This design was run with a modified .lib file in place of the original IHP SG13G2 PDK's. Gate delays, capacitances and power were changed (see the excerpt below), so these are not the results of the original IHP SG13G2. The PDK's .lef, .gds and wire RC files are unchanged.

**src/rtl/ras_pkg.sv**
```systemverilog
// Shared opcodes, depth default and enums for the return-address-stack controller.
// Optional statistics build: define RAS_CTRL_STATS_EN.
package ras_pkg;

    localparam logic [3:0] OP_CALL   = 4'hC;
    localparam logic [3:0] OP_RET    = 4'hD;
    localparam int         RAS_DEPTH = 8;

    typedef enum logic [1:0] {
        CK_NONE = 2'b00,
        CK_CALL = 2'b01,
        CK_RET  = 2'b10,
        CK_RSVD = 2'b11
    } commit_kind_e;

    typedef enum logic {
        ST_IDLE  = 1'b0,
        ST_DRAIN = 1'b1
    } ras_state_e;

endpackage

```
**src/rtl/ras_ctrl_if.sv**
```systemverilog
// Fetch, stack and commit signals of the RAS controller.
// master = pipeline/stack side, slave = ras_ctrl.
interface ras_ctrl_if #(
    parameter int AW = 16
) ();
    import ras_pkg::*;

    logic          fetch_valid;
    logic [AW-1:0] fetch_pc;
    logic [15:0]   fetch_instr;
    logic          fetch_stall;
    logic          pred_valid;
    logic [AW-1:0] pred_target;
    logic          ras_push;
    logic [AW-1:0] ras_data;
    logic          ras_pop;
    logic [AW-1:0] ras_top;
    logic          ras_err;
    logic          commit_valid;
    commit_kind_e  commit_kind;
    logic          flush;
    logic          err_sticky;

    modport master (
        output fetch_valid, fetch_pc, fetch_instr, ras_top, ras_err,
        output commit_valid, commit_kind, flush,
        input  fetch_stall, pred_valid, pred_target, ras_push, ras_data,
        input  ras_pop, err_sticky
    );

    modport slave (
        input  fetch_valid, fetch_pc, fetch_instr, ras_top, ras_err,
        input  commit_valid, commit_kind, flush,
        output fetch_stall, pred_valid, pred_target, ras_push, ras_data,
        output ras_pop, err_sticky
    );

endinterface

```
**src/rtl/sat_counter.sv**
```systemverilog
// Event counter that sticks at its maximum value.
// Used by ras_ctrl statistics (RAS_CTRL_STATS_EN).
module sat_counter #(
    parameter int W = 16
) (
    input  logic         clk,
    input  logic         rst_n,
    input  logic         i_inc,
    output logic [W-1:0] o_cnt
);

    logic [W-1:0] r_cnt;

    // count events until all ones, then hold
    always_ff @(posedge clk or negedge rst_n) begin
        if (!rst_n) begin
            r_cnt <= '0;
        end else if (i_inc && (r_cnt != '1)) begin
            r_cnt <= r_cnt + 1'b1;
        end
    end

    assign o_cnt = r_cnt;

endmodule

```
**src/rtl/ras_ctrl.sv**
```systemverilog
// Return-address-stack controller: speculative push/pop, overflow shadow
// count, and drain back to committed depth on flush. Stats: RAS_CTRL_STATS_EN.
module ras_ctrl
    import ras_pkg::*;
#(
    parameter int DEPTH = RAS_DEPTH,
    parameter int AW    = 16
) (
    input  logic        clk,
    input  logic        rst_n,
    ras_ctrl_if.slave   bus
`ifdef RAS_CTRL_STATS_EN
    ,
    output logic [15:0] stat_pred,
    output logic [15:0] stat_drop
`endif
);

    localparam int            DW   = $clog2(DEPTH + 1);
    localparam logic [DW-1:0] DMAX = DW'(DEPTH);
    localparam logic [DW-1:0] D1   = DW'(1);
    localparam logic [AW-1:0] A1   = AW'(1);

    ras_state_e    r_state;
    logic [DW-1:0] r_spec;
    logic [DW-1:0] r_com;
    logic [7:0]    r_ovf;
    logic          r_err;

    logic [3:0]    w_op;
    logic          w_drain;
    logic          w_fire;
    logic          w_call;
    logic          w_ret;
    logic          w_push;
    logic          w_drop;
    logic          w_ovf_ret;
    logic          w_pred;
    logic          w_pop;
    logic          w_ccall;
    logic          w_cret;
    logic [DW-1:0] w_com_nxt;
    logic [DW-1:0] w_spec_dec;
    logic          w_unused;

    assign w_op      = bus.fetch_instr[15:12];
    assign w_unused  = ^bus.fetch_instr[11:0];
    assign w_drain   = (r_state == ST_DRAIN);
    assign w_fire    = bus.fetch_valid & ~w_drain & ~bus.flush;
    assign w_call    = w_fire & (w_op == OP_CALL);
    assign w_ret     = w_fire & (w_op == OP_RET);
    assign w_push    = w_call & (r_spec < DMAX);
    assign w_drop    = w_call & ~(r_spec < DMAX);
    assign w_ovf_ret = w_ret & (r_ovf != 8'd0);
    assign w_pred    = w_ret & (r_ovf == 8'd0) & (r_spec != '0);
    assign w_pop     = w_pred | w_drain;

    assign w_ccall    = bus.commit_valid & (bus.commit_kind == CK_CALL);
    assign w_cret     = bus.commit_valid & (bus.commit_kind == CK_RET);
    assign w_spec_dec = r_spec - D1;

    // committed depth after this cycle's retiring call/ret
    always_comb begin
        w_com_nxt = r_com;
        if (w_ccall && (r_com < DMAX)) begin
            w_com_nxt = r_com + D1;
        end else if (w_cret && (r_com != '0)) begin
            w_com_nxt = r_com - D1;
        end
    end

    // stack strobes are forced quiet while reset is held
    assign bus.ras_push    = w_push & rst_n;
    assign bus.ras_pop     = w_pop & rst_n;
    assign bus.pred_valid  = w_pred & rst_n;
    assign bus.fetch_stall = w_drain & rst_n;
    assign bus.ras_data    = bus.fetch_pc + A1;
    assign bus.pred_target = bus.ras_top;
    assign bus.err_sticky  = r_err;

    // IDLE/DRAIN FSM with speculative/committed depth and overflow count
    always_ff @(posedge clk or negedge rst_n) begin
        if (!rst_n) begin
            r_state <= ST_IDLE;
            r_spec  <= '0;
            r_com   <= '0;
            r_ovf   <= 8'd0;
            r_err   <= 1'b0;
        end else begin
            r_err <= r_err | (bus.ras_err & (w_push | w_pop));
            if (bus.flush) begin
                r_ovf <= 8'd0;
            end else if (w_drop && (r_ovf != 8'hFF)) begin
                r_ovf <= r_ovf + 8'd1;
            end else if (w_ovf_ret) begin
                r_ovf <= r_ovf - 8'd1;
            end
            unique case (r_state)
                ST_IDLE: begin
                    r_com <= w_com_nxt;
                    if (bus.flush) begin
                        if (r_spec > w_com_nxt) begin
                            r_state <= ST_DRAIN;
                        end else begin
                            r_com <= r_spec;
                        end
                    end else if (w_push) begin
                        r_spec <= r_spec + D1;
                    end else if (w_pred) begin
                        r_spec <= w_spec_dec;
                    end
                end
                ST_DRAIN: begin
                    r_spec <= w_spec_dec;
                    r_com  <= w_com_nxt;
                    if (w_spec_dec <= w_com_nxt) begin
                        r_state <= ST_IDLE;
                        r_com   <= w_spec_dec;
                    end
                end
                default: begin
                    r_state <= ST_IDLE;
                end
            endcase
        end
    end

`ifdef RAS_CTRL_STATS_EN
    sat_counter #(.W(16)) u_stat_pred (
        .clk   (clk),
        .rst_n (rst_n),
        .i_inc (w_pred),
        .o_cnt (stat_pred)
    );

    sat_counter #(.W(16)) u_stat_drop (
        .clk   (clk),
        .rst_n (rst_n),
        .i_inc (w_drop),
        .o_cnt (stat_drop)
    );
`endif

endmodule

```
**src/flat_wrapper.sv**
```systemverilog
// flat-port wrapper written by rule: the top's interface ports become plain ports
module ras_ctrl_flat import ras_pkg::*;
#(
    parameter int DEPTH = RAS_DEPTH,
    parameter int AW    = 16
)
  (clk, rst_n, bus_fetch_valid, bus_fetch_pc, bus_fetch_instr, bus_ras_top, bus_ras_err, bus_commit_valid, bus_commit_kind, bus_flush, bus_fetch_stall, bus_pred_valid, bus_pred_target, bus_ras_push, bus_ras_data, bus_ras_pop, bus_err_sticky);
  ras_ctrl_if #(.AW(AW)) bus_i ();
  input  logic clk;
  input  logic rst_n;
  input wire logic [$bits(bus_i.fetch_valid)-1:0] bus_fetch_valid;
  input wire logic [$bits(bus_i.fetch_pc)-1:0] bus_fetch_pc;
  input wire logic [$bits(bus_i.fetch_instr)-1:0] bus_fetch_instr;
  input wire logic [$bits(bus_i.ras_top)-1:0] bus_ras_top;
  input wire logic [$bits(bus_i.ras_err)-1:0] bus_ras_err;
  input wire logic [$bits(bus_i.commit_valid)-1:0] bus_commit_valid;
  input wire logic [$bits(bus_i.commit_kind)-1:0] bus_commit_kind;
  input wire logic [$bits(bus_i.flush)-1:0] bus_flush;
  output wire logic [$bits(bus_i.fetch_stall)-1:0] bus_fetch_stall;
  output wire logic [$bits(bus_i.pred_valid)-1:0] bus_pred_valid;
  output wire logic [$bits(bus_i.pred_target)-1:0] bus_pred_target;
  output wire logic [$bits(bus_i.ras_push)-1:0] bus_ras_push;
  output wire logic [$bits(bus_i.ras_data)-1:0] bus_ras_data;
  output wire logic [$bits(bus_i.ras_pop)-1:0] bus_ras_pop;
  output wire logic [$bits(bus_i.err_sticky)-1:0] bus_err_sticky;
  assign bus_i.fetch_valid = bus_fetch_valid;
  assign bus_i.fetch_pc = bus_fetch_pc;
  assign bus_i.fetch_instr = bus_fetch_instr;
  assign bus_i.ras_top = bus_ras_top;
  assign bus_i.ras_err = bus_ras_err;
  assign bus_i.commit_valid = bus_commit_valid;
  assign bus_i.commit_kind = bus_commit_kind;
  assign bus_i.flush = bus_flush;
  assign bus_fetch_stall = bus_i.fetch_stall;
  assign bus_pred_valid = bus_i.pred_valid;
  assign bus_pred_target = bus_i.pred_target;
  assign bus_ras_push = bus_i.ras_push;
  assign bus_ras_data = bus_i.ras_data;
  assign bus_ras_pop = bus_i.ras_pop;
  assign bus_err_sticky = bus_i.err_sticky;
  ras_ctrl #(.DEPTH(DEPTH), .AW(AW)) u_core (.clk(clk), .rst_n(rst_n), .bus(bus_i));
endmodule
```
**config.mk**
```make
export PLATFORM = ihp-sg13g2
export DESIGN_NAME = ras_ctrl_flat
export DESIGN_NICKNAME = d
export VERILOG_FILES = /design/src/rtl/ras_pkg.sv /design/src/rtl/ras_ctrl_if.sv /design/src/rtl/sat_counter.sv /design/src/rtl/ras_ctrl.sv /design/src/flat_wrapper.sv
export SDC_FILE = /design/constraint.sdc
export NUM_CORES = 1
export LEC_CHECK = 0
export ABC_AREA = 1
export BUFFER_PORTS_ARGS = -buffer_cell sg13g2_buf_4
export CORE_MARGIN = 24
export CORE_UTILIZATION = 45
export DETAILED_ROUTE_END_ITERATION = 12
export LIB_FILES = /design/modified/sg13g2_stdcell_typ_1p20V_25C.lib
export PLACE_DENSITY_LB_ADDON = 0.08
export SLEW_MARGIN = 20
export SYNTH_ARGS = -nofsm -noshare
export SYNTH_HDL_FRONTEND = slang
export SYNTH_SLANG_ARGS = --single-unit
```
**constraint.sdc**
```tcl
create_clock -name clk -period 1.9 [get_ports clk]
set_clock_uncertainty 0.1 [all_clocks]
set_input_delay 0.19 -clock clk [delete_from_list [all_inputs] [get_ports clk]]
set_output_delay 0.19 -clock clk [all_outputs]
set_load 0.03 [all_outputs]
```
**ihp-sg13g2_excerpts/config.mk**
```make
# From ihp-sg13g2/config.mk (excerpt)
# The design's config.mk overrides what is set with ?=.
export DONT_USE_CELLS += \
sg13g2_lgcp_1 \
sg13g2_sighold \
sg13g2_slgcp_1 \
sg13g2_dfrbp_2
export IO_PLACER_V ?= Metal2
export IO_PLACER_H ?= Metal3
export MIN_ROUTING_LAYER    ?= Metal2
export MAX_ROUTING_LAYER    ?= Metal5
```
**ihp-sg13g2_excerpts/tech.lef**
```lef
# From ihp-sg13g2/lef/sg13g2_tech.lef (excerpt)
LAYER Metal1
  TYPE ROUTING ;
  DIRECTION HORIZONTAL ;
  PITCH 0.42 ;
  WIDTH 0.16 ;
END Metal1
LAYER Metal2
  TYPE ROUTING ;
  DIRECTION VERTICAL ;
  PITCH 0.48 ;
  WIDTH 0.20 ;
END Metal2
LAYER Metal3
  TYPE ROUTING ;
  DIRECTION HORIZONTAL ;
  PITCH 0.42 ;
  WIDTH 0.20 ;
END Metal3
LAYER Metal4
  TYPE ROUTING ;
  DIRECTION VERTICAL ;
  PITCH 0.48 ;
  WIDTH 0.20 ;
END Metal4
LAYER Metal5
  TYPE ROUTING ;
  DIRECTION HORIZONTAL ;
  PITCH 0.42 ;
  WIDTH 0.20 ;
END Metal5
# From ihp-sg13g2/lef/sg13g2_stdcell.lef (excerpt)
SITE CoreSite
  CLASS CORE ;
  SIZE 0.48 BY 3.78 ;
END CoreSite
```
**ihp-sg13g2_excerpts/setRC.tcl**
```tcl
# From ihp-sg13g2/setRC.tcl (excerpt)
# Resistance in kohm and capacitance in pF, per um of wire. Final timing uses extracted values instead.
set_layer_rc -layer Metal2 -resistance 2.53519E-03 -capacitance 1.69121E-04
set_layer_rc -layer Metal3 -resistance 1.54329E-03 -capacitance 1.82832E-04
set_layer_rc -layer Metal4 -resistance 6.31424E-04 -capacitance 1.66454E-04
set_layer_rc -layer Metal5 -resistance 6.84051E-04 -capacitance 8.57431E-05
set_wire_rc -signal -resistance 2.07259E-03 -capacitance 1.73072E-04
set_wire_rc -clock -resistance 2.48603E-03 -capacitance 1.44812E-04
```
**ihp-sg13g2_excerpts/modified/cells.lib**
```liberty
/* modified .lib (not the original values) */
/* Excerpt of the modified library that the flow read. Cells: for some kinds of gate, the type with
   the most total area after synthesis of run 1. Some cells of the worst setup path after layout of
   run 1 are included. Some of that path's arcs have their delay table, with only the index points
   near the path's slews and loads. Of an arc's conditions, only those that set its delay on the
   path are kept. The other tables are samples, cut to their first index points. Other cells,
   attributes and tables are omitted. */
/* /design/modified/sg13g2_stdcell_typ_1p20V_25C.lib (modified) */
library (sg13g2_stdcell_typ_1p20V_25C) {
  delay_model : table_lookup;
  capacitive_load_unit (1,pf);
  leakage_power_unit : "1pW";
  time_unit : "1ns";
  voltage_unit : "1V";
  nom_voltage : 1.2;
  power_lut_template (POWER_7x7ds1) {
    variable_1 : input_transition_time;
    variable_2 : total_output_net_capacitance;
  }
  lu_table_template (TIMING_DELAY_7x7ds1) {
    variable_1 : input_net_transition;
    variable_2 : total_output_net_capacitance;
  }
  power_lut_template (passive_POWER_7x1ds1) {
    variable_1 : input_transition_time;
  }
  cell (sg13g2_a21oi_2) {
    area : 14.5152;
    pin (Y) {
      direction : "output";
      function : "!((A1*A2)+B1)";
      timing () {
        related_pin : "A1";
        timing_sense : negative_unate;
        timing_type : combinational;
        cell_fall (TIMING_DELAY_7x7ds1) {
          index_1 ("0.0186, 0.0966, 0.174");
          index_2 ("0.001, 0.0468");
          values ( \
            "0.0563074, 0.208461", \
            "0.0994093, 0.27403", \
            "0.125838, 0.331483" \
          );
        }
      }
    }
    pin (A1) {
      direction : "input";
      capacitance : 0.0059293;
      rise_capacitance : 0.00587327;
      fall_capacitance : 0.00598532;
    }
    pin (A2) {
      direction : "input";
      capacitance : 0.00620189;
      rise_capacitance : 0.00629479;
      fall_capacitance : 0.00610898;
    }
    pin (B1) {
      direction : "input";
      capacitance : 0.00575291;
      rise_capacitance : 0.00589728;
      fall_capacitance : 0.00560853;
    }
  }
  cell (sg13g2_a22oi_1) {
    area : 10.8486;
    cell_leakage_power : 109.703;
    pin (Y) {
      direction : "output";
      function : "!((A1*A2)+(B1*B2))";
    }
    pin (A1) {
      direction : "input";
      capacitance : 0.00316568;
      rise_capacitance : 0.00314218;
      fall_capacitance : 0.00318918;
    }
    pin (A2) {
      direction : "input";
      capacitance : 0.0031576;
      rise_capacitance : 0.00321;
      fall_capacitance : 0.00310522;
    }
    pin (B1) {
      direction : "input";
      capacitance : 0.00309863;
      rise_capacitance : 0.00323855;
      fall_capacitance : 0.00295871;
    }
    pin (B2) {
      direction : "input";
      capacitance : 0.0030757;
      rise_capacitance : 0.00314037;
      fall_capacitance : 0.00301104;
    }
  }
  cell (sg13g2_and2_1) {
    area : 9.072;
    cell_leakage_power : 158.251;
    pin (X) {
      direction : "output";
      function : "(A*B)";
      timing () {
        related_pin : "A";
        timing_sense : positive_unate;
        timing_type : combinational;
        cell_rise (TIMING_DELAY_7x7ds1) {
          index_1 ("0.0186, 0.0966, 0.174");
          index_2 ("0.001, 0.0234");
          values ( \
            "0.0669605, 0.136433", \
            "0.0994721, 0.169927", \
            "0.120807, 0.192097" \
          );
        }
      }
    }
    pin (A) {
      direction : "input";
      capacitance : 0.00203405;
      rise_capacitance : 0.0020355;
      fall_capacitance : 0.00203259;
    }
    pin (B) {
      direction : "input";
      capacitance : 0.0020289;
      rise_capacitance : 0.0020716;
      fall_capacitance : 0.00198619;
    }
  }
  cell (sg13g2_buf_1) {
    area : 7.2576;
    cell_leakage_power : 121.349;
    pin (X) {
      direction : "output";
      function : "A";
      timing () {
        related_pin : "A";
        timing_sense : positive_unate;
        timing_type : combinational;
        cell_rise (TIMING_DELAY_7x7ds1) {
          index_1 ("0.0186, 0.0966");
          index_2 ("0.001, 0.0234");
          values ( \
            "0.0646112, 0.14991", \
            "0.107867, 0.193996" \
          );
        }
      }
    }
    pin (A) {
      direction : "input";
      capacitance : 0.00199178;
      rise_capacitance : 0.0020176;
      fall_capacitance : 0.00196596;
    }
  }
  cell (sg13g2_dfrbpq_1) {
    area : 48.9888;
    cell_leakage_power : 479.885;
    pin (Q) {
      direction : "output";
      function : "IQ";
    }
    pin (CLK) {
      direction : "input";
      capacitance : 0.00224344;
      rise_capacitance : 0.00240517;
      fall_capacitance : 0.00205475;
      internal_power () {
        rise_power (passive_POWER_7x1ds1) {
          index_1 ("0.0186, 0.0966, 0.174");
          values ( \
            "0.0183377, 0.0176964, 0.0177403" \
          );
        }
      }
    }
    pin (D) {
      direction : "input";
      capacitance : 0.00114989;
      rise_capacitance : 0.00114172;
      fall_capacitance : 0.00115807;
    }
    pin (RESET_B) {
      direction : "input";
      capacitance : 0.00412019;
      rise_capacitance : 0.00412824;
      fall_capacitance : 0.00411349;
    }
    ff (IQ,IQN) {
      clear : "RESET_B'";
      clocked_on : "CLK";
      next_state : "D";
    }
  }
  cell (sg13g2_dfrbpq_2) {
    area : 50.8032;
    pin (Q) {
      direction : "output";
      function : "IQ";
      timing () {
        related_pin : "CLK";
        timing_sense : non_unate;
        timing_type : rising_edge;
        cell_fall (TIMING_DELAY_7x7ds1) {
          index_1 ("0.0186, 0.0966");
          index_2 ("0.001, 0.0468");
          values ( \
            "0.283553, 0.389587", \
            "0.347434, 0.453346" \
          );
        }
      }
    }
    pin (CLK) {
      direction : "input";
      capacitance : 0.00225104;
      rise_capacitance : 0.00241305;
      fall_capacitance : 0.00206203;
    }
    pin (D) {
      direction : "input";
      capacitance : 0.00115286;
      rise_capacitance : 0.0011448;
      fall_capacitance : 0.00116092;
    }
    pin (RESET_B) {
      direction : "input";
      capacitance : 0.00415588;
      rise_capacitance : 0.00416427;
      fall_capacitance : 0.00414889;
    }
    ff (IQ,IQN) {
      clear : "RESET_B'";
      clocked_on : "CLK";
      next_state : "D";
    }
  }
  cell (sg13g2_inv_1) {
    area : 5.4432;
    cell_leakage_power : 95.1348;
    pin (Y) {
      direction : "output";
      function : "!(A)";
      timing () {
        related_pin : "A";
        timing_sense : negative_unate;
        timing_type : combinational;
        cell_rise (TIMING_DELAY_7x7ds1) {
          index_1 ("0.0186, 0.0966");
          index_2 ("0.001, 0.0234, 0.039");
          values ( \
            "0.0316696, 0.130741, 0.197331", \
            "0.0613434, 0.196164, 0.265407" \
          );
        }
      }
    }
    pin (A) {
      direction : "input";
      capacitance : 0.00306817;
      rise_capacitance : 0.00312354;
      fall_capacitance : 0.00301281;
    }
  }
  cell (sg13g2_nand2_1) {
    area : 7.2576;
    cell_leakage_power : 81.2456;
    pin (Y) {
      direction : "output";
      function : "!(A*B)";
      internal_power () {
        related_pin : "B";
        rise_power (POWER_7x7ds1) {
          index_1 ("0.0186, 0.0966, 0.174");
          index_2 ("0.001, 0.0234, 0.039");
          values ( \
            "0.00283886, 0.00305358, 0.00301766", \
            "0.00261685, 0.00285547, 0.00286303", \
            "0.00278616, 0.00276572, 0.00281973" \
          );
        }
      }
    }
    pin (A) {
      direction : "input";
      capacitance : 0.00303023;
      rise_capacitance : 0.00307402;
      fall_capacitance : 0.00298643;
    }
    pin (B) {
      direction : "input";
      capacitance : 0.00312703;
      rise_capacitance : 0.00325083;
      fall_capacitance : 0.00300321;
    }
  }
  cell (sg13g2_nand2_2) {
    area : 10.8864;
    pin (Y) {
      direction : "output";
      function : "!(A*B)";
      timing () {
        related_pin : "A";
        timing_sense : negative_unate;
        timing_type : combinational;
        cell_rise (TIMING_DELAY_7x7ds1) {
          index_1 ("0.0186, 0.0966, 0.174");
          index_2 ("0.001, 0.0468, 0.078");
          values ( \
            "0.021467, 0.0910278, 0.136569", \
            "0.0409205, 0.13582, 0.182942", \
            "0.05032, 0.171111, 0.223811" \
          );
        }
      }
    }
    pin (A) {
      direction : "input";
      capacitance : 0.0058712;
      rise_capacitance : 0.00596843;
      fall_capacitance : 0.00577398;
    }
    pin (B) {
      direction : "input";
      capacitance : 0.00599879;
      rise_capacitance : 0.00624993;
      fall_capacitance : 0.00574765;
    }
  }
  cell (sg13g2_nor2_1) {
    area : 7.2576;
    cell_leakage_power : 91.2159;
    pin (Y) {
      direction : "output";
      function : "!(A+B)";
    }
    pin (A) {
      direction : "input";
      capacitance : 0.00237173;
      rise_capacitance : 0.0023495;
      fall_capacitance : 0.00239396;
    }
    pin (B) {
      direction : "input";
      capacitance : 0.00227687;
      rise_capacitance : 0.00233436;
      fall_capacitance : 0.00221937;
    }
  }
  cell (sg13g2_nor2_2) {
    area : 10.8864;
    pin (Y) {
      direction : "output";
      function : "!(A+B)";
      timing () {
        related_pin : "A";
        timing_sense : negative_unate;
        timing_type : combinational;
        cell_rise (TIMING_DELAY_7x7ds1) {
          index_1 ("0.0186, 0.0966, 0.174");
          index_2 ("0.001, 0.0234, 0.039");
          values ( \
            "0.0484554, 0.13063, 0.186419", \
            "0.0771556, 0.168385, 0.225153", \
            "0.0917462, 0.197698, 0.257777" \
          );
        }
      }
    }
    pin (A) {
      direction : "input";
      capacitance : 0.00452659;
      rise_capacitance : 0.00449093;
      fall_capacitance : 0.00456225;
    }
    pin (B) {
      direction : "input";
      capacitance : 0.00437137;
      rise_capacitance : 0.00448587;
      fall_capacitance : 0.00425686;
    }
  }
  cell (sg13g2_o21ai_1) {
    area : 9.072;
    cell_leakage_power : 125.374;
    pin (Y) {
      direction : "output";
      function : "!((A1+A2)*B1)";
      timing () {
        related_pin : "B1";
        timing_sense : negative_unate;
        timing_type : combinational;
        when : "(!A1 * A2)";
        cell_fall (TIMING_DELAY_7x7ds1) {
          index_1 ("0.0186, 0.0966");
          index_2 ("0.001, 0.0234");
          values ( \
            "0.0494627, 0.203182", \
            "0.0831363, 0.267146" \
          );
        }
      }
    }
    pin (A1) {
      direction : "input";
      capacitance : 0.0023938;
      rise_capacitance : 0.00245957;
      fall_capacitance : 0.00232803;
    }
    pin (A2) {
      direction : "input";
      capacitance : 0.00237183;
      rise_capacitance : 0.00250455;
      fall_capacitance : 0.0022391;
    }
    pin (B1) {
      direction : "input";
      capacitance : 0.00227884;
      rise_capacitance : 0.00234273;
      fall_capacitance : 0.00221494;
    }
  }
  cell (sg13g2_xnor2_1) {
    area : 14.5152;
    cell_leakage_power : 321.366;
    pin (Y) {
      direction : "output";
      function : "!(A^B)";
      timing () {
        related_pin : "B";
        timing_sense : non_unate;
        timing_type : combinational;
        cell_rise (TIMING_DELAY_7x7ds1) {
          index_1 ("0.174, 0.3294");
          index_2 ("0.001, 0.0234, 0.039");
          values ( \
            "0.0913234, 0.245487, 0.334943", \
            "0.114864, 0.304288, 0.402002" \
          );
        }
      }
      internal_power () {
        related_pin : "B";
        rise_power (POWER_7x7ds1) {
          index_1 ("0.0186, 0.0966, 0.174");
          index_2 ("0.001, 0.0234");
          values ( \
            "0.0106592, 0.0106149", \
            "0.0102074, 0.0104187", \
            "0.0102149, 0.0104373" \
          );
        }
      }
    }
    pin (A) {
      direction : "input";
      capacitance : 0.00567801;
      rise_capacitance : 0.00571153;
      fall_capacitance : 0.00564449;
    }
    pin (B) {
      direction : "input";
      capacitance : 0.00513919;
      rise_capacitance : 0.00516071;
      fall_capacitance : 0.00511768;
    }
  }
}
```
The following results are with the modified .lib, not the original.
* Yosys cells after proc, flatten, opt, wreduce, memory -nomap -nowiden
Cells that the tools add are included.
Cells by class: reduce and logical (&&, ||, !) cells 9, bitwise gates (word level) 22, add/subtract/negate cells 7, order comparisons 4, equality and inequality tests 7, mux-type cells 17
Operators with widths (number):
- 2-to-1 mux 4 bit | 8
- 2-to-1 mux 8 bit | 3
- adder 16 x 1 -> 16 bit, second input constant | 1
- AND 1 bit | 16
- case mux 4 bit (2 select lines) | 2
- adder 4 x 1 -> 4 bit, second input constant | 2
- adder 8 x 1 -> 8 bit, second input constant | 1
- equality test 4 bit, second input constant | 2
- zero test 8 bit | 1
- less-than comparator 4 bit, second input constant | 2
- inequality test 8 bit, second input constant | 1
- nonzero test 4 bit | 2
- nonzero test 8 bit | 1
- subtractor 4 x 1 -> 4 bit, second input constant | 2
- subtractor 8 x 1 -> 8 bit, second input constant | 1
- greater-than comparator 4 bit | 1
- <= comparator 4 bit | 1
- logical AND 1 bit | 3
- 2-to-1 mux 1 bit | 3
- inequality test 3 x 1 -> 1 bit, second input constant | 1
- inverter 1 bit | 3
- bitwise OR 1 bit | 3
- nonzero test 3 bit | 1
- equality test 2 x 1 -> 1 bit, second input constant | 1
- 4 further kinds | 4
Storage, ports and cells: output and inout port bits 37, flip-flop bits (word level) 18, input port bits 56, word-level logic and storage cells 71

* Depth between registers and ports, before layout
Gate-level depths: netlist of run 1.
depth in word-level cells 10, depth in mapped cells 18, gate-level depth less buffers 17

* Least setup slack after synthesis of run 1
No wires, ideal clock.
path type input port to output port, from input port bus_fetch_pc[0], to output port bus_ras_data[15], setup slack 86 ps, required time 1610 ps, stages on the path 14, arrival time 1524 ps, path buffers 0, cell sequence nand2_1 > nor2b_2 > nand2_2 > nor2b_2 > nand2_2 > nor2b_2 > nand2_1 > nor2b_2 > nand2_2 > nor2b_2 > nand2_1 > nor2b_2 > nand3_1 > xnor2_1
Between the ends: longest elaborated chain between the ends 1
RTL lines:
- from (decl) | RTL line flat_wrapper.sv:12 | input wire logic [$bits(bus_i.fetch_pc)-1:0] bus_fetch_pc;
- adder 16 x 1 -> 16 bit | RTL line ras_ctrl.sv:77 | assign bus.ras_data = bus.fetch_pc + A1;
- to (decl) | RTL line flat_wrapper.sv:23 | output wire logic [$bits(bus_i.ras_data)-1:0] bus_ras_data;
No other way between the ends.

* Final worst setup path of run 1
from register u_core.r_state, to register u_core.r_ovf[5]
Between the ends: longest elaborated chain between the ends 8, elaborated cells between the ends (all ways) 11, classes of those cells 2 x mux; 7 x bitwise; 2 x reduce/logical
RTL lines:
- from (decl) | RTL line ras_ctrl.sv:24 | ras_state_e r_state;
- from (signal assigned) | RTL line ras_ctrl.sv:84 | r_state <= ST_IDLE;
- from (signal assigned) | RTL line ras_ctrl.sv:103 | r_state <= ST_DRAIN;
- from (signal assigned) | RTL line ras_ctrl.sv:117 | r_state <= ST_IDLE;
- inverter 1 bit (*) | RTL line ras_ctrl.sv:49 | assign w_fire = bus.fetch_valid & ~w_drain & ~bus.flush;
- AND 1 bit (*) (2 in a row) | RTL line ras_ctrl.sv:49
- AND 1 bit | RTL line ras_ctrl.sv:50 | assign w_call = w_fire & (w_op == OP_CALL);
- AND 1 bit | RTL line ras_ctrl.sv:53 | assign w_drop = w_call & ~(r_spec < DMAX);
- logical AND 1 bit | RTL line ras_ctrl.sv:93 | end else if (w_drop && (r_ovf != 8'hFF)) begin
- 2-to-1 mux 8 bit | RTL line ras_ctrl.sv:93
- 2-to-1 mux 8 bit | RTL line ras_ctrl.sv:91 | if (bus.flush) begin
- to (signal assigned) | RTL line ras_ctrl.sv:94 | r_ovf <= r_ovf + 8'd1;
- to (signal assigned) | RTL line ras_ctrl.sv:96 | r_ovf <= r_ovf - 8'd1;
- to (decl) | RTL line ras_ctrl.sv:27 | logic [7:0] r_ovf;
Every way passes the cells marked *; elsewhere a longest branch is shown, timed or not. A chain may end at the register's enable or synchronous reset.

* Cells and area after synthesis of run 1, for the excerpt's cell types
Instances and area:
- dfrbpq_1 | number 18, total area 881.8 um^2
- nand2_1 | number 67, total area 486.3 um^2
- xnor2_1 | number 19, total area 275.8 um^2
- inv_1 | number 30, total area 163.3 um^2
- o21ai_1 | number 18, total area 163.3 um^2
- nor2_1 | number 22, total area 159.7 um^2
- buf_1 | number 16, total area 116.1 um^2
- nor2_2 | number 6, total area 65.3 um^2
- nand2_2 | number 5, total area 54.4 um^2
- a22oi_1 | number 3, total area 32.5 um^2
- and2_1 | number 3, total area 27.2 um^2
- a21oi_2 | number 1, total area 14.5 um^2
- types not in the excerpt (17) | number 63, total area 698.5 um^2
- total | number 271, total area 3138.8 um^2

* Cell delays on the worst setup path of the routed design of run 1
Loads are pin plus wire capacitance. Wire resistance can move a delay away from a plain table lookup.
Start of the path: path type flip-flop to flip-flop, launch clock arrival 0.2513 ns
Arcs:
- dfrbpq_2 | arc CLK->Q, edges rise->fall, wire delay to the input 0.0000 ns, input slew 0.0521 ns, fanout 2, output load 0.0077 pF, arc delay 0.3264 ns, arrival at the output 0.5778 ns
- nor2_2 | arc A->Y, edges fall->rise, wire delay to the input 0.0000 ns, input slew 0.0444 ns, fanout 2, output load 0.0089 pF, arc delay 0.0878 ns, arrival at the output 0.6656 ns
- nand3_1 | arc A->Y, edges rise->fall, wire delay to the input 0.0001 ns, input slew 0.0667 ns, fanout 2, output load 0.0108 pF, arc delay 0.1284 ns, arrival at the output 0.7941 ns
- nor2_2 | arc A->Y, edges fall->rise, wire delay to the input 0.0002 ns, input slew 0.1195 ns, fanout 5, output load 0.0350 pF, arc delay 0.2196 ns, arrival at the output 1.0138 ns
- xnor2_1 | arc B->Y, edges rise->rise, wire delay to the input 0.0007 ns, input slew 0.1986 ns, fanout 2, output load 0.0118 pF, arc delay 0.1717 ns, arrival at the output 1.1862 ns
- nand2_2 | arc A->Y, edges rise->fall, wire delay to the input 0.0002 ns, input slew 0.1425 ns, fanout 2, output load 0.0091 pF, arc delay 0.0835 ns, arrival at the output 1.2699 ns
- nand2_2 | arc A->Y, edges fall->rise, wire delay to the input 0.0000 ns, input slew 0.0606 ns, fanout 3, output load 0.0115 pF, arc delay 0.0510 ns, arrival at the output 1.3210 ns
- buf_1 | arc A->X, edges rise->rise, wire delay to the input 0.0001 ns, input slew 0.0448 ns, fanout 1, output load 0.0077 pF, arc delay 0.1048 ns, arrival at the output 1.4258 ns
- a21oi_2 | arc A1->Y, edges rise->fall, wire delay to the input 0.0001 ns, input slew 0.0531 ns, fanout 2, output load 0.0091 pF, arc delay 0.1040 ns, arrival at the output 1.5298 ns
- nor2_2 | arc B->Y, edges fall->rise, wire delay to the input 0.0001 ns, input slew 0.0782 ns, fanout 2, output load 0.0069 pF, arc delay 0.0829 ns, arrival at the output 1.6128 ns
- o21ai_1 | arc B1->Y, edges rise->fall, wire delay to the input 0.0001 ns, input slew 0.0677 ns, fanout 2, output load 0.0081 pF, arc delay 0.1254 ns, arrival at the output 1.7383 ns
- nand2_1 | arc A->Y, edges fall->rise, wire delay to the input 0.0000 ns, input slew 0.1112 ns, fanout 1, output load 0.0042 pF, arc delay 0.0617 ns, arrival at the output 1.8000 ns
- nand2_1 | arc A->Y, edges rise->fall, wire delay to the input 0.0000 ns, input slew 0.0501 ns, fanout 1, output load 0.0035 pF, arc delay 0.0534 ns, arrival at the output 1.8535 ns
- nand3_1 | arc A->Y, edges fall->rise, wire delay to the input 0.0000 ns, input slew 0.0393 ns, fanout 1, output load 0.0035 pF, arc delay 0.0416 ns, arrival at the output 1.8951 ns
- nand2_1 | arc A->Y, edges rise->fall, wire delay to the input 0.0000 ns, input slew 0.0466 ns, fanout 1, output load 0.0019 pF, arc delay 0.0444 ns, arrival at the output 1.9395 ns
At the end point: arrival time 1.9395 ns, required time 1.8581 ns, setup slack -0.0814 ns

The following results are with the modified .lib, not the original.
==> impl_metrics.csv, run 1 <==
group,metric,value,unit
final_layout,seqCellArea,889,sq um
place,port-buffer-count,48,
yosys,synth_area_per_cell,11.6,sq um
floorplan,core-area,6630,sq um
critical_path,rr_endpoint,"u_core.r_ovf[5]$_DFFE_PN0P_",
yosys,ys_ff_latch,18,
final_layout,final_area,4420,sq um
worst_hold_path,min_path_type,"input port to async pin",
floorplan,die_y,132,um
critical_path,r2r_start,"u_core.r_state$_DFF_PN0_",
critical_path,worstPathMaxFanout,5,
floorplan,die-area,17300,sq um
timing,worst_pin_slew,0.269,ns
routing,routedWlPerCell,19.4,um
yosys,syn_area,3140,sq um
clock_network,path_clk_slew,0.05,ns
clock_network,cts_root_buf,"buf_4",
timing,finalHoldViolCount,0,
place,placed_cell_area,4080,sq um
job,max_cap_viol_count,0,
critical_path,end_kind,"register",
routing,drt_iter0_drc,99,
floorplan,rows,21,
place,dpl.hpwl,6.08,mm
final_layout,fillers,381,
final_layout,syn2layout_area_growth,40.8,%
routing,final_antenna_net_count,0,
routing,drt_wl_total,7.33,mm
timing,setup_slack,-0.0814,ns
global_routing,overflow,0,
critical_path,cp-start-kind,"register",
yosys,yosys_warnings,1,
timing,final.setup.tns,-0.256,ns
yosys,synthCells,271,
final_layout,nets,433,
timing,drv_fanout,0,
clock_network,cts_buffer_depth,2,
routing,route.detailed.drc,0,
routing,first_pass_iters,4,
power_and_ir_drop,power_leakage,170,nW
critical_path,reg2reg_depth,14,
global_routing,grt_pass1_wl,11.5,mm
timing,fmax,0.505,GHz
timing,rsz0062_at_grt,"yes",
timing,slew_headroom,89.3,%
clock_network,cts_tree,"built",
power_and_ir_drop,finalPower,0.00302,W
clock_network,htreeDepth,2,
critical_path,critPathKind,"register to register",
critical_path,arrival,1.94,ns
global_routing,grt_max_degree,9,
floorplan,die_w,132,um
critical_path,cp.required,1.86,ns
yosys,ys_seq_area_share,28.1,%
floorplan,design.portCount,93,
final_layout,multi_input_area,1970,sq um
place,gp_congestion,0.533,
critical_path,r2r_slack,-0.08,ns
clock_network,cts_sinks,18,
floorplan,tapCellCount,0,
clock_network,cts-buffers-inserted,5,
power_and_ir_drop,ir_worst_vdd,0.0131,V
final_layout,insertedDiodeCount,0,
yosys,syn_nets,327,
floorplan,initial_utilization,47.3,%
final_layout,drive_gt1_share,26.5,%
run_status,outcome,"finished with violations",
clock_network,clkLatencyLatePin,0.25,ns
timing,fin_crit,1.98,ns
routing,vias_per_cell,5.11,
global_routing,antenna_found_initial,0,
timing,setup_viol,5,
global_routing,track_usage,5.82,%
clock_network,cts_hold_buf,0,
run_status,failed_checks,"setup timing",
yosys,ys_types,29,
power_and_ir_drop,p_per_area,683,nW/um^2
timing,slew_violations,0,
routing,vias,1925,
global_routing,grt_pass1_vias,1995,
timing,fin_crit_sh,104,%
-- per-stage QoR --
stage	utilization (%)	setup WS, ns	cells	hold slack [ns]
after floorplan	-	0.0855	271	0.255
after global placement	61.5	-0.0873	357	0.280
after detailed placement	61.5	-0.122	357	0.280
after CTS	63.2	-0.116	366	0.124
after global routing	66.6	-0.274	377	0.105
final	66.6	-0.0814	377	0.130
-- power by group --
part | switching (W) | total [W] | internal [W]
Clock | 0.0000848 | 0.000264 | 0.000179
Sequential | 0.0000653 | 0.00128 | 0.00121
Combinational | 0.000709 | 0.00147 | 0.000765
-- registers in the layout, indices dropped and copies added, names as in the netlist --
signal                 flops
u_core.r_state             1
u_core.r_spec              4
u_core.r_ovf               8
u_core.r_com               4
u_core.bus.err_sticky      1
-- routing by layer --
metal / vias up / global-route usage [%] / wire (um)
Metal1: 1076 / - / -
Metal4: 0 / 0.185 / 165
Metal2: 820 / 12.9 / 3520
Metal3: 29 / 10.4 / 3640
Metal5: - / 0 / 0
-- how the worst max path moves through the flow --
stage                                        start                           to  cells after the start  slack (ns)
after floorplan                    bus_fetch_pc[0]             bus_ras_data[15]                     14        0.09
after global placement            bus_commit_valid    u_core.r_com[2]$_DFF_PN0_                     17       -0.09
after detailed placement       bus_fetch_instr[13]  u_core.r_ovf[7]$_DFFE_PN0P_                     18       -0.12
after CTS                 u_core.r_state$_DFF_PN0_  u_core.r_ovf[7]$_DFFE_PN0P_                     15       -0.12
after global routing      u_core.r_state$_DFF_PN0_  u_core.r_ovf[7]$_DFFE_PN0P_                     14       -0.27
final                     u_core.r_state$_DFF_PN0_  u_core.r_ovf[5]$_DFFE_PN0P_                     14       -0.08
-- logic make-up (layout without fill, tap and decap cells) --
family                    Yosys count  after routing  share of synthesized area (%)
DFF                                18             18                           28.1
buffers and inverters              50            156                           11.0
AOI/OAI and AO/OA                  27             27                           8.44
and+or+nand+nor                   149            149                           40.0
xor gates and xnor gates           27             27                           12.5
-- cell usage in the layout (no fill, tap or decap), types with 5 or more instances in the layout --
cell	Yosys	layout
xnor2_1	19	19
nor2_1	22	20
nand2_2	5	18
o21ai_1	18	18
buf_1	16	66
nor2_2	6	8
xor2_1	8	8
nand2_1	67	54
inv_1	30	28
dfrbpq_1	18	14
nor2b_2	6	6
nand3_1	26	26
buf_2	0	5
buf_4	0	49
nand2b_1	5	5
-- synth_stat cells (all sizes together) --
cell type,instances,share of area (%)
a21o,1,0.40
a21oi,4,1.3
a221oi,1,0.46
a22oi,3,1.0
and2,3,0.87
and3,1,0.40
buf,18,5.2
dfrbpq,18,28
inv,32,5.8
nand2,72,17
nand2b,5,1.4
nand3,26,7.5
nand3b,2,0.81
nand4,2,0.69
nor2,28,7.2
nor2b,7,2.7
nor3,2,0.81
nor4,1,0.35
o21ai,18,5.2
xnor2,19,8.8
xor2,8,3.7
-- worst max-delay path, cell delays in order (launching register included) --
cell      delay (ns)
dfrbpq_2        0.33
nor2_2          0.09
nand3_1         0.13
nor2_2          0.22
xnor2_1         0.17
nand2_2         0.08
nand2_2         0.05
buf_1           0.10
a21oi_2         0.10
nor2_2          0.08
o21ai_1         0.13
nand2_1         0.06
nand2_1         0.05
nand3_1         0.04
nand2_1         0.04
-- timing repair --
action / in CTS / in global routing
setup buffers: 2 / 11
endpoints found under the hold margin: 0 / 0
pin swaps: 5 / 20
gates resized for setup: 3 / 28
endpoints found under the setup margin: 8 / 18
-- cell type report --
class | count | area share (%)
Clock buffer | 7 | 2.05
Timing Repair Buffer | 117 | 29.0
Sequential cell | 18 | 20.1
Multi-Input combinational cell | 203 | 44.5
Inverter | 32 | 4.27
No activity file was read; power rests on OpenSTA's default activity.
==> inputs of run 2 (changes only) <==
--- a/config.mk
+++ b/config.mk
@@ -5,10 +5,10 @@
 export SDC_FILE = /design/constraint.sdc
 export NUM_CORES = 1
 export LEC_CHECK = 0
-export ABC_AREA = 1
+export ABC_AREA = 0
 export BUFFER_PORTS_ARGS = -buffer_cell sg13g2_buf_4
 export CORE_MARGIN = 24
-export CORE_UTILIZATION = 45
+export CORE_UTILIZATION = 46
 export DETAILED_ROUTE_END_ITERATION = 12
 export LIB_FILES = /design/modified/sg13g2_stdcell_typ_1p20V_25C.lib
 export PLACE_DENSITY_LB_ADDON = 0.08
The following results are with the modified .lib, not the original.
==> run 2 against run 1 <==
- critical endpoint is now u_core.r_com[1]$_DFF_PN0_
- sequential power shrank 14%
- cell count grew 12%
- clock-buffer cell count grew 1
- the flow still finishes with violations (setup timing)
==> impl_metrics.csv, run 2 <==
group,metric,value,unit
clock_network,clkLatencyLatePin,0.25,ns
routing,drt_wl_total,8.81,mm
final_layout,final_common_cell,"buf_1",
global_routing,grt_pass1_wl,14.0,mm
job,max_cap_viol_count,0,
timing,drv_fanout,0,
timing,worst_pin_slew,0.267,ns
clock_network,cts_sinks,18,
yosys,synth.most_common_cell,"nor2_1",
global_routing,grt_pass1_vias,2398,
timing,fin_crit,2.46,ns
clock_network,path_clk_slew,0.06,ns
routing,drt_iter0_drc,121,
yosys,synth_top_cell_by_area,"dfrbpq_1",
worst_hold_path,min_path_type,"input port to register",
yosys,yosys_warnings,1,
timing,fmax,0.406,GHz
power_and_ir_drop,ir_worst_vdd,0.00842,V
timing,setup_viol,11,
run_status,outcome,"finished with violations",
routing,vias,2359,
yosys,netlist_top_cells_area,"dfrbpq_1 (26%), nor2_1 (7.8%), xnor2_1 (6.7%)",
floorplan,initial_utilization,48.1,%
critical_path,cpLargestDelayFamily,"simple AND/OR/NAND/NOR gates",
critical_path,end_kind,"register",
place,port-buffer-count,48,
yosys,ys_ff_latch,18,
global_routing,track_usage,6.70,%
yosys,syn_nets,329,
clock_network,cts_buffer_depth,2,
timing,finalHoldViolCount,0,
critical_path,worstPathMaxFanout,6,
critical_path,path_buf_inv,2,
routing,routedWlPerCell,20.8,um
clock_network,cts_root_buf,"buf_4",
critical_path,max_stage_delay,0.37,ns
routing,first_pass_iters,4,
routing,metal2_length,4.97,mm
global_routing,grt_max_degree,9,
timing,fin_crit_sh,130,%
timing,rsz0062_at_grt,"yes",
routing,route.detailed.drc,0,
floorplan,die_w,135,um
yosys,synth_common_cells,"nor2_1 (37), nand2_1 (20), buf_1 (18), dfrbpq_1 (18)",
clock_network,cts-buffers-inserted,5,
floorplan,core-area,7190,sq um
yosys,synth_area_per_cell,12.6,sq um
timing,setup_slack,-0.562,ns
yosys,ys_types,33,
final_layout,nets,478,
final_layout,drive_gt1_share,26.2,%
power_and_ir_drop,p_per_area,593,nW/um^2
routing,vias_per_cell,5.58,
clock_network,cts_hold_buf,0,
power_and_ir_drop,power_leakage,173,nW
yosys,ys_seq_area_share,25.5,%
place,gp_congestion,0.533,
floorplan,rows,22,
critical_path,cp-start-kind,"register",
global_routing,overflow,0,
timing,slew_violations,0,
final_layout,multi_input_area,2370,sq um
final_layout,insertedDiodeCount,0,
place,dpl.hpwl,6.91,mm
floorplan,die_y,135,um
final_layout,syn2layout_area_growth,47.3,%
clock_network,cts_tree,"built",
yosys,synthFlopType,"dfrbpq_1",
floorplan,tapCellCount,0,
critical_path,critPathKind,"register to register",
yosys,syn_area,3450,sq um
timing,slew_headroom,89.4,%
clock_network,htreeDepth,2,
yosys,synthCells,273,
floorplan,die-area,18100,sq um
global_routing,antenna_found_initial,0,
critical_path,cp.required,1.79,ns
final_layout,fillers,360,
final_layout,largest_register_ffs,8,
critical_path,slowest_stage,"dfrbpq_2",
timing,worst_hold_slack,0.112,ns
critical_path,path_cells,"buf_1 -> buf_2 -> nor4_2 -> or4_1 -> nand3_1 -> a21oi_2 -> or3_1 -> nor2_2 -> a221oi_1",
final_layout,reg_top3,"u_core.r_ovf x8, u_core.r_com x4, u_core.r_spec x4",
final_layout,layout_common_cells,"buf_1 (100), buf_4 (51), nor2_1 (30)",
routing,metal3_length,3.59,mm
final_layout,regMostFlops,"u_core.r_ovf",
timing,final.setup.tns,-2.66,ns
critical_path,arrival,2.35,ns
routing,final_antenna_net_count,0,
floorplan,design.portCount,93,
yosys,yosysTopAreaCellShare,25.5,%
routing,wl_metal4,224,um
run_status,failed_checks,"setup timing",
final_layout,seqCellArea,894,sq um
## run 2: layer usage
metal | share of wire (%) | vias to the layer above | GRT usage, %
Metal1 | - | 1253 | -
Metal2 | 56 | 1035 | 17.8
Metal3 | 41 | 69 | 9.85
Metal4 | 2.5 | 2 | 0.103
Metal5 | 0.30 | - | 0
## run 2: cells by family after synthesis
family,count (synthesis),share of synthesized area [%]
AOI/OAI and AO/OA,47,14.3
xor gates and xnor gates,27,11.4
buffers and inverters,39,9.88
DFF,18,25.5
muxes,3,1.58
and+or+nand+nor,139,37.3
## run 2: final cells by class
class / count / area share (%)
flip-flops and latches: 18 / 17.6
multi-input cells: 216 / 46.6
clock buffers: 8 / 1.93
inverters: 14 / 1.53
repair buffers: 167 / 32.3
## run 2: worst min-delay path, cell delays in order
cell and delay (ns):
buf_4 0.07, o21ai_1 0.07, nand2b_1 0.06
## run 2: repair_timing
| item | CTS | global route |
|---|---|---|
| resized for setup | 15 | 29 |
| setup buffers | 21 | 9 |
| pin swaps | 16 | 19 |
| setup endpoints to repair | 17 | 21 |
## run 2: final timing paths
check	from	end	slack, ns	cells past startpoint
setup / recovery	u_core.r_com[0]$_DFF_PN0_	u_core.r_com[1]$_DFF_PN0_	-0.56	9
hold / removal	bus_ras_err	u_core.bus.err_sticky$_DFF_PN0_	0.11	3
setup reg to reg	u_core.r_com[0]$_DFF_PN0_	u_core.r_com[1]$_DFF_PN0_	-0.56	9
hold reg to reg	u_core.bus.err_sticky$_DFF_PN0_	u_core.bus.err_sticky$_DFF_PN0_	0.36	1
max in group asynchronous	rst_n	u_core.r_ovf[2]$_DFFE_PN0P_	0.97	3
min in group asynchronous	rst_n	u_core.r_spec[2]$_DFFE_PN0P_	0.15	1
## run 2: metrics by stage
stage               std cells  area (sq um)  worst slack (ns)  util, %  power (W)
floorplan                 273          3460            -0.359        -    0.00201
global placement          388          4570            -0.521     63.7    0.00247
detailed placement        388          4570            -0.586     63.7    0.00248
CTS                       416          4890            -0.496     68.1    0.00282
global route              423          5090            -0.731     70.8    0.00319
finish                    423          5090            -0.562     70.8    0.00302
## run 2: power by group
group	switching [W]	total (W)	internal, W
sequential	0.0000432	0.00110	0.00106
combinational	0.000733	0.00164	0.000909
clock	0.0000831	0.000271	0.000188
total	0.000859	0.00302	0.00216
==> inputs of run 3 (changes only) <==
--- a/config.mk
+++ b/config.mk
@@ -6,12 +6,14 @@
 export NUM_CORES = 1
 export LEC_CHECK = 0
 export ABC_AREA = 0
-export BUFFER_PORTS_ARGS = -buffer_cell sg13g2_buf_4
 export CORE_MARGIN = 24
-export CORE_UTILIZATION = 46
+export CORE_UTILIZATION = 55
+export CTS_BUF_LIST = sg13g2_buf_8
 export DETAILED_ROUTE_END_ITERATION = 12
+export DONT_BUFFER_PORTS = 1
 export LIB_FILES = /design/modified/sg13g2_stdcell_typ_1p20V_25C.lib
 export PLACE_DENSITY_LB_ADDON = 0.08
+export REMOVE_ABC_BUFFERS = 1
 export SLEW_MARGIN = 20
 export SYNTH_ARGS = -nofsm -noshare
 export SYNTH_HDL_FRONTEND = slang
The following results are with the modified .lib, not the original.
==> run 3 against run 2 <==
- first-iteration DRC count is 16% higher
- critical endpoint is now u_core.r_com[2]$_DFF_PN0_
- register-to-register slack worse by 0.03 ns
- sequential share of layout area is 2.6 points higher
- design area is 13% lower
- the flow still finishes with violations (setup timing)
- non-clock buffer count is 57 lower
- cell count is 14% lower
- highest routed layer is now Metal4
- largest power group unchanged
- clock-buffer cell count is 3 lower
==> impl_metrics.csv, run 3 (synthesis gave the netlist of run 2 again) <==
group,metric,value,unit
run_status,outcome,"finished with violations",
run_status,failed_checks,"setup timing",
place,dp_cells,329,
clock_network,cts_root_buf,"buf_8",
routing,first_pass_iters,4,
critical_path,cp-start-kind,"register",
power_and_ir_drop,p_switching,0.000845,W
routing,vias,2233,
floorplan,rows,20,
final_layout,multi_input_area,2390,sq um
routing,wl_metal4,485,um
place,dpl.hpwl,6.59,mm
floorplan,initial_utilization,57.7,%
clock_network,cts_tree,"built",
final_layout,syn2layout_area_growth,28.5,%
power_and_ir_drop,seqPwrFrac,36.7,%
critical_path,cp.required,1.76,ns
floorplan,tapCellCount,0,
routing,routedWlPerCell,24.4,um
final_layout,regMostFlops,"u_core.r_ovf",
critical_path,worstPathMaxFanout,5,
place,gp_congestion,0.614,
routing,route.detailed.drc,0,
critical_path,cpLargestDelayFamily,"simple AND/OR/NAND/NOR gates",
timing,fin_crit,2.50,ns
global_routing,track_usage,7.54,%
place,dp_slack,-0.628,ns
floorplan,die-area,16200,sq um
critical_path,slowest_stage,"dfrbpq_2",
final_layout,layout_common_cells,"buf_1 (89), nor2_1 (31), nand2_1 (19)",
timing,setup_viol,15,
global_routing,grt_max_degree,21,
job,max_cap_viol_count,0,
final_layout,nets,421,
timing,rsz0062_at_grt,"yes",
timing,drv_fanout,0,
routing,metal2_length,4.59,mm
timing,fin_crit_sh,131,%
power_and_ir_drop,power.internal,0.00221,W
power_and_ir_drop,ir_worst_vdd,0.00680,V
final_layout,drive_gt1_share,17.5,%
global_routing,grt_pass1_wl,13.8,mm
floorplan,die_w,127,um
timing,slew_violations,0,
timing,worst_pin_slew,0.368,ns
floorplan,die_y,127,um
critical_path,path_cells,"inv_2 -> buf_1 -> nor4_1 -> or4_1 -> nand3_1 -> a21oi_2 -> or3_1 -> buf_2 -> nor4_2 -> nor3_2",
routing,drt_iter0_drc,140,
power_and_ir_drop,combPwrFrac,50.2,%
timing,slew_headroom,85.3,%
final_layout,final_common_cell,"buf_1",
routing,vias_per_cell,6.12,
floorplan,core-area,5990,sq um
power_and_ir_drop,p_clk_share,13.1,%
critical_path,end_kind,"register",
final_layout,reg_top3,"u_core.r_ovf x8, u_core.r_com x4, u_core.r_spec x4",
final_layout,seqCellArea,896,sq um
final_layout,largest_register_ffs,8,
floorplan,design.portCount,93,
final_layout,fillers,294,
power_and_ir_drop,p_per_area,689,nW/um^2
critical_path,max_stage_delay,0.40,ns
timing,final.setup.tns,-3.32,ns
place,port-buffer-count,0,
clock_network,cts_sinks,18,
timing,worst_hold_slack,0.0663,ns
global_routing,antenna_found_initial,0,
power_and_ir_drop,power_leakage,128,nW
critical_path,path_buf_inv,3,
clock_network,cts_buffer_depth,2,
clock_network,cts-buffers-inserted,5,
critical_path,critPathKind,"register to register",
routing,final_antenna_net_count,0,
critical_path,arrival,2.36,ns
worst_hold_path,min_path_type,"input port to async pin",
power_and_ir_drop,netSwitchingFraction,27.6,%
clock_network,clkLatencyLatePin,0.19,ns
timing,finalHoldViolCount,0,
final_layout,fin_cells,365,
timing,fmax,0.401,GHz
final_layout,insertedDiodeCount,0,
global_routing,grt_pass1_vias,2276,
clock_network,path_clk_slew,0.03,ns
routing,drt_wl_total,8.91,mm
global_routing,overflow,0,
timing,setup_slack,-0.596,ns
clock_network,htreeDepth,2,
routing,metal3_length,3.83,mm
[run 3: through the flow]
step           utilization (%)  area [sq um]  total power (W)
2_1_floorplan                -          3190          0.00184
3_3_place_gp              63.5          3800          0.00231
3_5_place_dp              63.5          3800          0.00232
4_1_cts                   70.9          4240          0.00291
5_1_grt                   74.1          4440          0.00324
6_report                  74.1          4440          0.00306
[run 3: final cells by class]
cell class,count,area share (%)
Inverter,14,1.80
Sequential cell,18,20.2
Clock buffer,5,2.66
Multi-Input combinational cell,216,53.8
Timing Repair Buffer,110,21.3
Clock inverter,2,0.245
[run 3: worst paths after layout]
kind | from | endpoint | slack (ns) | cells past startpoint
worst max-delay path | u_core.r_com[0]$_DFF_PN0_ | u_core.r_com[2]$_DFF_PN0_ | -0.60 | 10
worst min-delay path | rst_n | u_core.r_com[2]$_DFF_PN0_ | 0.07 | 0
worst max register to register | u_core.r_com[0]$_DFF_PN0_ | u_core.r_com[2]$_DFF_PN0_ | -0.60 | 10
worst min register to register | u_core.bus.err_sticky$_DFF_PN0_ | u_core.bus.err_sticky$_DFF_PN0_ | 0.50 | 1
max in group asynchronous | rst_n | u_core.bus.err_sticky$_DFF_PN0_ | 1.60 | 0
min in group clk | bus_ras_err | u_core.bus.err_sticky$_DFF_PN0_ | 0.07 | 2
[run 3: worst reg2reg max path, stage delays in order, from the launching register on]
cell and delay [ns]:
dfrbpq_2 0.40, inv_2 0.12, buf_1 0.14, nor4_1 0.27, or4_1 0.29, nand3_1 0.19
a21oi_2 0.17, or3_1 0.28, buf_2 0.15, nor4_2 0.05, nor3_2 0.11
[run 3: what timing repair did]
action | 4_1_cts | 5_1_grt
gates resized for setup | 26 | 26
hold buffers | 1 | 0
endpoints found under the hold margin | 8 | 0
gates cloned | 0 | 0
pin swaps | 26 | 28
setup buffers | 27 | 7
setup endpoints to repair | 12 | 17
[run 3: power groups by stage]
stage	combinational, W	clock, W	sequential, W
2_1_floorplan	0.000694	0	0.00115
3_3_place_gp	0.00120	0	0.00111
3_5_place_dp	0.00121	0	0.00111
4_1_cts	0.00139	0.000406	0.00111
5_1_grt	0.00168	0.000428	0.00113
6_report	0.00154	0.000401	0.00112
[run 3: layer usage]
metal   vias up  share of wire (%)  track usage (%)
Metal3       82                 43             11.8
Metal2     1015                 52             19.0
Metal4        0                5.4            0.146
Metal5        -                  0                0
Metal1     1136                  -                -
